**src/rtl/float_normalize_pkg.sv**
```systemverilog
// ============================================================================
// Module : float_normalize_pkg
// Brief  : Shared state encoding for the post-add normalizer.
// Rev    : 1.0  initial release
// ============================================================================
`default_nettype none

package float_normalize_pkg;

    typedef logic [1:0] state_t;

    localparam state_t c_ST_IDLE  = 2'd0;
    localparam state_t c_ST_SHIFT = 2'd1;
    localparam state_t c_ST_DONE  = 2'd2;

endpackage

`default_nettype wire

```
**src/rtl/float_pack.sv**
```systemverilog
// ============================================================================
// Module : float_pack
// Brief  : Packs sign, exponent and fraction into an IEEE-style word.
// Rev    : 1.0  initial release
// ============================================================================
`default_nettype none

module float_pack #(
    parameter int EXP_WIDTH = 8,
    parameter int MAN_WIDTH = 23
) (
    input  logic                           i_sign,
    input  logic [EXP_WIDTH-1:0]           i_exp,
    input  logic [MAN_WIDTH-1:0]           i_frac,
    output logic [EXP_WIDTH+MAN_WIDTH:0]   o_word
);

    assign o_word = {i_sign, i_exp, i_frac};

endmodule

`default_nettype wire

```
**src/rtl/float_normalize.sv**
```systemverilog
// ============================================================================
// Module : float_normalize
// Brief  : Sequential post-add normalizer/packer, one left shift per cycle.
// Rev    : 1.0  initial release
// ============================================================================
`default_nettype none

module float_normalize
    import float_normalize_pkg::*;
#(
    parameter  int EXP_WIDTH   = 8,
    parameter  int MAN_WIDTH   = 23,
    localparam int FLOAT_WIDTH = 1 + EXP_WIDTH + MAN_WIDTH
) (
    input  logic                   clk,
    input  logic                   reset,
    input  logic                   in_valid,
    output logic                   in_ready,
    input  logic                   in_sign,
    input  logic [EXP_WIDTH-1:0]   in_exp,
    input  logic [MAN_WIDTH+1:0]   in_man,
    output logic                   out_valid,
    input  logic                   out_ready,
    output logic [FLOAT_WIDTH-1:0] out
);

    // One extra exponent bit so the carry increment cannot wrap.
    localparam logic [EXP_WIDTH:0] c_EXP_MAX = {1'b0, {EXP_WIDTH{1'b1}}};
    localparam logic [EXP_WIDTH:0] c_EXP_ONE = 1;

    state_t                 r_state;
    state_t                 w_state_next;
    logic                   r_in_ready;
    logic                   r_sign;
    logic [EXP_WIDTH:0]     r_exp;
    logic [MAN_WIDTH+1:0]   r_man;
    logic [FLOAT_WIDTH-1:0] r_out;

    logic                   w_accept;
    logic                   w_final;
    logic [EXP_WIDTH:0]     w_exp_inc;
    logic [EXP_WIDTH-1:0]   w_res_exp;
    logic [MAN_WIDTH-1:0]   w_res_frac;
    logic [FLOAT_WIDTH-1:0] w_packed;

    assign w_accept  = (r_state == c_ST_IDLE) && in_valid && r_in_ready;
    assign w_exp_inc = r_exp + c_EXP_ONE;

    // Priority-ordered finalize decision for the current SHIFT cycle.
    always_comb begin
        w_final    = 1'b1;
        w_res_exp  = '0;
        w_res_frac = '0;
        if (r_exp == c_EXP_MAX) begin
            w_res_exp  = r_exp[EXP_WIDTH-1:0];
            w_res_frac = r_man[MAN_WIDTH-1:0];
        end else if (r_man[MAN_WIDTH+1]) begin
            if (w_exp_inc >= c_EXP_MAX) begin
                w_res_exp = {EXP_WIDTH{1'b1}};
            end else begin
                w_res_exp  = w_exp_inc[EXP_WIDTH-1:0];
                w_res_frac = r_man[MAN_WIDTH:1];
            end
        end else if (r_man == '0) begin
            w_final = 1'b1;
        end else if (r_man[MAN_WIDTH]) begin
            w_res_exp  = r_exp[EXP_WIDTH-1:0];
            w_res_frac = r_man[MAN_WIDTH-1:0];
        end else if (r_exp <= c_EXP_ONE) begin
            w_final = 1'b1;
        end else begin
            w_final = 1'b0;
        end
    end

    float_pack #(
        .EXP_WIDTH (EXP_WIDTH),
        .MAN_WIDTH (MAN_WIDTH)
    ) u_pack (
        .i_sign (r_sign),
        .i_exp  (w_res_exp),
        .i_frac (w_res_frac),
        .o_word (w_packed)
    );

    always_ff @(posedge clk) begin
        if (reset) begin
            r_state    <= c_ST_IDLE;
            r_in_ready <= 1'b0;
        end else begin
            r_state    <= w_state_next;
            r_in_ready <= (w_state_next == c_ST_IDLE);
        end
    end

    always_comb begin
        w_state_next = r_state;
        case (r_state)
            c_ST_IDLE:  if (w_accept)  w_state_next = c_ST_SHIFT;
            c_ST_SHIFT: if (w_final)   w_state_next = c_ST_DONE;
            c_ST_DONE:  if (out_ready) w_state_next = c_ST_IDLE;
            default:                   w_state_next = c_ST_IDLE;
        endcase
    end

    always_comb begin
        in_ready  = r_in_ready;
        out_valid = (r_state == c_ST_DONE);
        out       = r_out;
    end

    always_ff @(posedge clk) begin
        if (reset) begin
            r_sign <= 1'b0;
            r_exp  <= '0;
            r_man  <= '0;
            r_out  <= '0;
        end else if (w_accept) begin
            r_sign <= in_sign;
            r_exp  <= {1'b0, in_exp};
            r_man  <= in_man;
        end else if (r_state == c_ST_SHIFT) begin
            if (w_final) begin
                r_out <= w_packed;
            end else begin
                r_man <= {r_man[MAN_WIDTH:0], 1'b0};
                r_exp <= r_exp - c_EXP_ONE;
            end
        end
    end

endmodule

`default_nettype wire

```
**config.mk**
```make
export PLATFORM = ihp-sg13g2
export DESIGN_NAME = float_normalize
export DESIGN_NICKNAME = d
export VERILOG_FILES = /design/src/rtl/float_normalize_pkg.sv /design/src/rtl/float_pack.sv /design/src/rtl/float_normalize.sv
export SDC_FILE = /design/constraint.sdc
export NUM_CORES = 1
export LEC_CHECK = 0
export BUFFER_PORTS_ARGS = -buffer_cell sg13g2_buf_4
export CAP_MARGIN = 5
export CORE_ASPECT_RATIO = 1.4
export CORE_MARGIN = 24
export CORE_UTILIZATION = 50
export DETAILED_ROUTE_END_ITERATION = 8
export GPL_ROUTABILITY_DRIVEN = 0
export PLACE_DENSITY = 0.8
export SLEW_MARGIN = 20
export SYNTH_ARGS = -nofsm -noshare
export SYNTH_HDL_FRONTEND = slang
export SYNTH_SLANG_ARGS = --single-unit
```
**constraint.sdc**
```tcl
create_clock -name clk -period 1.81 [get_ports clk]
set_input_delay 0.0905 -clock clk [delete_from_list [all_inputs] [get_ports clk]]
set_output_delay 0.0905 -clock clk [all_outputs]
set_load 0.1 [all_outputs]
```
# After elaboration in Yosys (flattened, before gate mapping)
# Cells that the tools add are included.
[classes]
add_sub_neg = 2
order_cmp = 2
eq_ne = 4
mux = 25
bitwise_logic = 2
n_reduce_logical = 10
[ops]
columns = ["op", "count"]
rows = [
  ["two-way mux 23 bit", 5],
  ["two-way mux 25 bit", 3],
  ["two-way mux 8 bit", 8],
  ["logical NOT 25 bit", 1],
  ["adder 9 x 1 -> 9 bit (second input constant)", 1],
  ["== test 9 x 8 -> 1 bit (second input constant)", 1],
  [">= comparator 9 x 8 -> 1 bit (second input constant)", 1],
  ["<= comparator 9 x 1 -> 1 bit (second input constant)", 1],
  ["subtractor 9 x 1 -> 9 bit (second input constant)", 1],
  ["two-way mux 2 bit", 3],
  ["case mux 2 bit (3 select lines)", 1],
  ["two-way mux 1 bit", 5],
  ["logical NOT 2 bit", 2],
  ["AND reduction 2 bit", 2],
  ["AND reduction 3 bit", 1],
  ["== test 2 x 1 -> 1 bit (second input constant)", 1],
  ["== test 2 bit (second input constant)", 1],
  ["logical AND 1 bit", 2],
  ["!= test 2 bit (second input constant)", 1],
  ["NOT 1 bit", 2],
  ["nonzero test 2 bit", 1],
  ["OR reduction 2 bit", 1],
]
[totals]
reg_bits = 70
input_bits = 38
out_inout_bits = 34
wordCells = 52

# Logic depth before layout (Yosys ltp)
# Gate-level depths: netlist of the first run.
[logic_depth]
depth_word = 9
mapped_depth = 10
ltp_nobuf = 6

# Cells and area by module
# A second synthesis of the first run with hierarchy kept.
[unflattened]
cells_unflattened = 574
area_unflattened_um2 = 8391.1
[by_module_without_submodules]
columns = ["module", "instances", "cells_each", "area_each_um2", "seq_area_each_um2"]
rows = [
  ["float_normalize", 1, 542, 8158.9, 3429.2],
  ["float_pack", 1, 32, 232.2, 0.0],
]

# Worst setup path before layout of the first run
# Ideal clock, no wire load.
[synth_path]
path_type = "reg-to-reg"
start = "reg r_exp[6]"
end = "reg r_out[10], in the netlist out[10]"
setup_ns = 0.128
arrival_ns = 1.269
required_ns = 1.682
setup_slack_ns = 0.413
path_stages_with_launch = 8
n_path_buf = 1
synth_period_minus_slack_ns = 1.397
cell_sequence = "dfrbpq_1 > nand4_1 > nor4_2 > nor2_2 > a21oi_2 > buf_8 > nor2_2 > nor3_2"
[synth_between]
elab_chain_cells = 7
word_cells_on_any_way = 13
cone_classes = "1 x add/sub; 2 x order compare; 1 x eq/ne; 8 x mux; 1 x reduce/logical"
[synth_rtl]
columns = ["element", "line", "rtl"]
rows = [
  ["start, declared", "float_normalize.sv:35", "logic [EXP_WIDTH:0] r_exp;"],
  ["start signal, assigned", "float_normalize.sv:120", "r_exp <= {1'b0, in_exp};"],
  ["start signal, assigned", "float_normalize.sv:127", "r_exp <= r_exp - c_EXP_ONE;"],
  ["branches (longest 7 deep; another with adder 9 x 1 -> 9 bit)", "n/a", ""],
  ["end signal, assigned", "float_normalize.sv:124", "r_out <= w_packed;"],
  ["end, declared", "float_normalize.sv:37", "logic [FLOAT_WIDTH-1:0] r_out;"],
]
# Parallel ways; which one is timed is not known.
# A chain may end at the register's enable or synchronous reset.

# Worst setup path after layout of the first run
[layout_path]
start = "reg r_exp[4]"
end = "reg r_out[17], in the netlist out[17]"
# The elaborated chain is that of the path after synthesis.

==> qor.txt, run 1 <==
Run status -> complete, but fails checks
Failing checks -> max-fanout violations
Sequential cell area -> 3430 µm²
Syn avg cell area -> 17.4 µm²
Clk pwr share -> 34.8%
Initial Util -> 51.5%
DRT iter0 DRCs -> 229
Commonest non-fill, non-tap cell in the layout -> buf_4
Via Count -> 3,704
Nets@finish -> 646
Final number of setup-violating endpoints -> 0
Mapped Area -> 7400 µm²
Final Cycle Share -> 92.5%
Die Y -> 192 µm
Layout fillers -> 668
FMAX -> 597 MHz
Post-DP HPWL -> 12,500 µm
TritonCTS clock tree -> built
Yosys warning count -> 1
Hold Crit Class -> primary input to flop
Top routing layer used -> Metal4
Metal3 routed WL -> 5990 µm
Grt total ovfl -> 0
CTS Sinks -> 70
Seq/Total Area, Yosys -> 46.4%
Final hold vios -> 0
First-pass GRT wire length -> 24,800 µm
Remaining antenna violation count -> 0
Startpoint Class -> flop
CP max FO -> 8
I/O Buffers -> 71
WL per Instance -> 26.0 µm
Metal2 Wirelength -> 9310 µm
Cell area after layout -> 9810 µm²
Area of the multi-input gates -> 3410 µm²
Most frequent cells in the layout -> buf_4 (71), dfrbpq_1 (70), tiehi (70), buf_1 (48), nor3_2 (43)
I/O pin count -> 72
Net Sw Power -> 1.38 mW
Seq pwr share -> 45.8%
Cell Area, Placed -> 8850 µm²
Site Rows -> 37
Slew @ Worst Pin -> 0.363 ns
Slew margin rel. -> 85.5%
Comb power frac -> 19.3%
P_leak -> 362 nW
Req. time, crit path -> 1.98 ns
Pin count of the biggest net entering global routing -> 17
DRT Pass-1 Iters -> 5
Die Wd -> 151 µm
Post-synthesis cell type with the largest combined area -> dfrbpq_1
Overall power -> 5.46 mW
Layout area overhead -> 32.5%
Tapcells -> 0
Routed wl Metal4 -> 701 µm
H-Tree Depth -> 4
Clk buf depth -> 2
Cells after Synth -> 425
Initial antenna violation count -> 0
Largest cells by area after synthesis -> dfrbpq_1 (46%), nor3_2 (9.5%), a221oi_1 (4.9%)
Max-fanout violation count -> 1
Setup TNS -> 0 ns
Area share of the largest cell type after synthesis -> 46.4%
Diodes inserted -> 0
Clock skew -> 0.00351 ns
Tmin final -> 1.67 ns
Final Max Tran Viols -> 0
Number of synthesized register bits -> 70
Share of layout cells above drive strength 1 -> 28.6%
Max-cap viol count -> 0
Final WL -> 16,000 µm
Post-route DRC -> 0
Peak supply drop -> 7.43 mV
Pwr per Cell Area -> 557 nW/µm²
Clock transition at path regs -> 0.03 ns
Worst-Skew Late Latency -> 0.30 ns
Arr. time, crit path -> 1.85 ns
WS Path Type -> flop to flop
Post-place setup slack -> 0.144 ns
Netlist cell types -> 34
Final WS setup -> 0.136 ns
Core Area -> 14,400 µm²
DR vias/cell -> 6.01
GRT Util Overall -> 7.89%
CP Capture Type -> flop
CTS root buf -> buf_8
P_int -> 4.07 mW
Num CTS Buffers -> 17
Die area -> 28,900 µm²
Sw frac -> 25.3%
Number of global-route vias before repair -> 3,688
power by group through the flow:
stage               Sequential (mW)  Clock [mW]  Combinational, mW
finish                         2.50        1.90               1.06
global route                   2.52        1.98               1.14
CTS                            2.50        1.92               1.05
detailed placement             2.52           0               1.03
global placement               2.51           0               1.01
floorplan                      2.71           0              0.591
cells in the mapped netlist, drive strengths merged:
master   n
nor2b    6
inv      6
a21o     3
and3     2
or2      3
xor2     1
o21ai   39
nand2b   3
a221oi  25
nor3    73
nand4    2
a22oi    2
or4      2
mux2     3
tiehi    1
nand3    9
or3      2
xnor2    9
nor4    10
nand2   16
dfrbpq  70
and2     3
buf     39
and4     2
a21oi   32
nor2    62
routing by layer:
layer / vias to the layer above / global-route usage, %
Metal1: 1896 / -
Metal2: 1678 / 22.3
Metal3: 130 / 10.4
Metal4: 0 / 0.221
Metal5: - / 0
stage by stage:
stage / util, % / std cells / hold WS [ns]
CTS: 68.0 / 612 / 0.00710
detailed placement: 61.6 / 578 / 0.252
floorplan: - / 494 / 0.196
global placement: 61.6 / 578 / 0.254
finish: 68.2 / 616 / 0.0170
global route: 68.2 / 616 / 0.000649
flip-flops by register name (all words and copies together), names as in the netlist:
register / count
r_sign: 1
r_exp: 9
r_state: 2
in_ready: 1
out: 32
r_man: 25
final timing paths:
path                   from        to  slack [ns]  depth (start not counted)
setup reg to reg   r_exp[4]   out[17]        0.14                          7
hold reg to reg     out[30]   out[30]        0.30                          2
setup / recovery   r_exp[4]   out[17]        0.14                          7
hold / removal    in_exp[2]  r_exp[2]        0.02                          3
layout make-up:
type                            count  share of cell area [%]
Sequential cell                    70                    35.0
Multi-Input combinational cell    309                    34.8
Timing Repair Buffer              134                    16.5
Clock buffer                       17                    7.64
Tie cell                           70                    5.18
Clock inverter                     10                   0.555
Inverter                            6                   0.333
worst max-delay path: stages, from the launching register on:
cell      delay, ns
dfrbpq_1       0.24
or4_1          0.29
o21ai_1        0.17
a21o_1         0.20
o21ai_1        0.24
buf_1          0.18
a221oi_1       0.18
nor3_2         0.06
timing repair:
item                                    in CTS  in global routing
hold buffers                                 7                  1
endpoints found under the setup margin       0                  9
setup buffers                                0                  3
endpoints found under the hold margin        8                  1
gates resized for setup                      0                  1
kinds of logic after synthesis:
family / after synthesis / synth area share, %
buf+inv: 45 / 7.38
flops: 70 / 46.4
xor+xnor: 10 / 1.96
compound gates: 101 / 14.6
mux: 3 / 0.736
other cells: 1 / 0.0981
simple gates: 195 / 28.9
No activity file was read; power rests on OpenSTA's default activity.
==> run 2, diff against run 1 <==
--- a/config.mk
+++ b/config.mk
@@ -13,6 +13,7 @@
 export DETAILED_ROUTE_END_ITERATION = 8
 export GPL_ROUTABILITY_DRIVEN = 0
 export PLACE_DENSITY = 0.8
+export SETUP_SLACK_MARGIN = 0.2
 export SLEW_MARGIN = 20
 export SYNTH_ARGS = -nofsm -noshare
 export SYNTH_HDL_FRONTEND = slang
==> run 2 against run 1 <==
Compared with the run above:
- the run still ends with max-fanout violations unresolved
- sequential power about the same
- critical path type unchanged
- fmax increased by 8.2%
- first-iteration DRC count decreased by 7.0%
- die area unchanged
- cell count increased by 1.8%
- core utilization increased by 0.99 points
- combinational power about the same
- highest routed layer unchanged
- final area increased by 1.4%
- worst hold slack got worse by 0.0016 ns
- critical path depth increased by 3
- critical endpoint unchanged
- clock skew increased by 0.0029 ns
==> qor.txt, run 2 (synthesized netlist as in run 1, its figures left out) <==
Run status -> complete, but fails checks
Failing checks -> max-fanout violations
Number of flip-flops under the largest register name -> 32 (unchanged)
Initial antenna violation count -> 0 (unchanged)
CTS root buf -> buf_8
Clock skew -> 0.00643 ns (+0.00292 ns)
Reg2Reg Launch Point -> r_exp[6]
Worst-Skew Late Latency -> 0.30 ns (about the same)
Remaining antenna violation count -> 0 (unchanged)
Final WL -> 16,300 µm (+2.0%)
Post-route DRC -> 0 (unchanged)
Pwr per Cell Area -> 552 nW/µm² (-0.82%)
DR vias/cell -> 5.93 (-1.4%)
Num CTS Buffers -> 17 (unchanged)
Slew @ Worst Pin -> 0.339 ns (-0.0233 ns)
Hold WS -> 0.0153 ns (-0.00165 ns)
CP startpoint -> r_exp[6]
Layout area overhead -> 34.5%
Fin cells -> 627 (+1.8%)
RSZ-0062 raised after global routing -> no
WS Path Type -> flop to flop
Post-DP HPWL -> 12,500 µm (unchanged)
Final hold vios -> 0 (unchanged)
Via Count -> 3,716 (+0.32%)
Die Y -> 192 µm (unchanged)
Worst flop-to-flop path endpoint -> out[17]
DP Cell Count -> 578 (unchanged)
Setup TNS -> 0 ns (unchanged)
Most frequent cells in the layout -> buf_4 (72), tiehi (70), dfrbpq_1 (66), buf_1 (46), nor3_2 (43)
Final Max Tran Viols -> 0 (unchanged)
Worst path cell trace -> nand4_1 > buf_2 > buf_1 > o21ai_1 > o21ai_1 > buf_1 > buf_2 > buf_2 > a221oi_1 > nor3_2
I/O pin count -> 72 (unchanged)
Die area -> 28,900 µm² (unchanged)
CP max stage delay -> 0.23 ns (-0.06 ns)
Grt total ovfl -> 0 (unchanged)
Final number of setup-violating endpoints -> 0 (unchanged)
Crit path top cell by count -> buf_2
Die Wd -> 151 µm (unchanged)
Site Rows -> 37 (unchanged)
Nets@finish -> 657 (+1.7%)
Commonest non-fill, non-tap cell in the layout -> buf_4
Max-fanout violation count -> 1 (unchanged)
DRT Pass-1 Iters -> 4 (-1)
TritonCTS clock tree -> built
Pin count of the biggest net entering global routing -> 17 (unchanged)
I/O Buffers -> 71 (unchanged)
Hold Crit Class -> primary input to flop
P_leak -> 353 nW (-2.6%)
Clk buf depth -> 2 (unchanged)
Share of layout cells above drive strength 1 -> 31.4% (+2.8 points)
FMAX -> 646 MHz (+8.2%)
CP Capture Type -> flop
Reg2reg path depth -> 10 (+3)
GRT Util Overall -> 7.93% (+0.042 points)
Startpoint Class -> flop
Crit path to -> out[17]
H-Tree Depth -> 4 (unchanged)
Core Area -> 14,400 µm² (unchanged)
WL per Instance -> 26.0 µm (+0.24%)
CP max FO -> 7 (-1)
First-pass GRT wire length -> 24,900 µm (+0.58%)
Max-cap viol count -> 0 (unchanged)
Diodes inserted -> 0 (unchanged)
DRT iter0 DRCs -> 213 (-7.0%)
Cell Area, Placed -> 8850 µm² (unchanged)
Cell area after layout -> 9950 µm² (+1.4%)
CTS Sinks -> 70 (unchanged)
Tmin final -> 1.55 ns (-0.127 ns)
Arr. time, crit path -> 1.72 ns (-0.13 ns)
Number of global-route vias before repair -> 3,703 (+0.41%)
Clock transition at path regs -> 0.03 ns (about the same)
CP max-delay cell -> dfrbpq_2
Tapcells -> 0 (unchanged)
Initial Util -> 51.5% (unchanged)
Final Cycle Share -> 85.5% (-7.0 points)
Slew margin rel. -> 86.5% (+0.93 points)
Peak supply drop -> 7.44 mV (about the same)
R2R setup slack -> 0.26 ns (+0.13 ns)
Req. time, crit path -> 1.98 ns (about the same)
run 2: area by class of cell:
type | count | area [µm²]
Clock buffer | 17 | 749
Clock inverter | 10 | 54.4
Timing Repair Buffer | 145 | 1730
Inverter | 6 | 32.7
Sequential cell | 70 | 3440
Fill cell | 670 | 4420
Multi-Input combinational cell | 309 | 3440
Tie cell | 70 | 508
run 2: where the power goes:
part / internal (mW) / switching [mW]
Sequential: 2.36 / 0.148
Combinational: 0.401 / 0.685
Clock: 1.34 / 0.559
run 2: metrics by stage:
stage / setup slack [ns] / utilization, % / total power [mW]
after floorplan: 0.413 / - / 3.30
after global placement: 0.178 / 61.6 / 3.52
after detailed placement: 0.144 / 61.6 / 3.55
after CTS: 0.200 / 68.2 / 5.47
after global routing: 0.188 / 69.2 / 5.68
final: 0.263 / 69.2 / 5.49
run 2: metal layers:
metal	up-vias	routed length, µm	part of all wire (%)	global-route usage [%]
Metal3	125	6090	37	10.4
Metal4	0	684	4.2	0.237
Metal2	1677	9550	58	22.4
Metal5	-	0	0	0
Metal1	1914	-	-	-
run 2: worst min-delay path by stage:
stage | from | depth (start not counted) | endpoint
6_report | in_exp[2] | 3 | r_exp[2]
5_1_grt | in_man[18] | 3 | r_man[18]
4_1_cts | in_man[19] | 3 | r_man[19]
3_5_place_dp | reset | 2 | out[4]
3_3_place_gp | reset | 2 | out[4]
2_1_floorplan | in_exp[7] | 2 | r_exp[7]
run 2: repair_timing:
| item | 4_1_cts | 5_1_grt |
|---|---|---|
| setup buffers | 4 | 10 |
| hold endpoints to repair | 8 | 1 |
| gates resized for setup | 3 | 16 |
| endpoints found under the setup margin | 21 | 61 |
| hold buffers | 7 | 1 |
| pin swaps | 3 | 9 |
run 2: worst max-delay path, delay by kind of cell (launching register included):
family | cells | cell delay (ns)
buffers and inverters | 5 | 0.49
AO/OA/AOI/OAI | 3 | 0.47
AND/OR/NAND/NOR | 2 | 0.25
flip-flops | 1 | 0.23
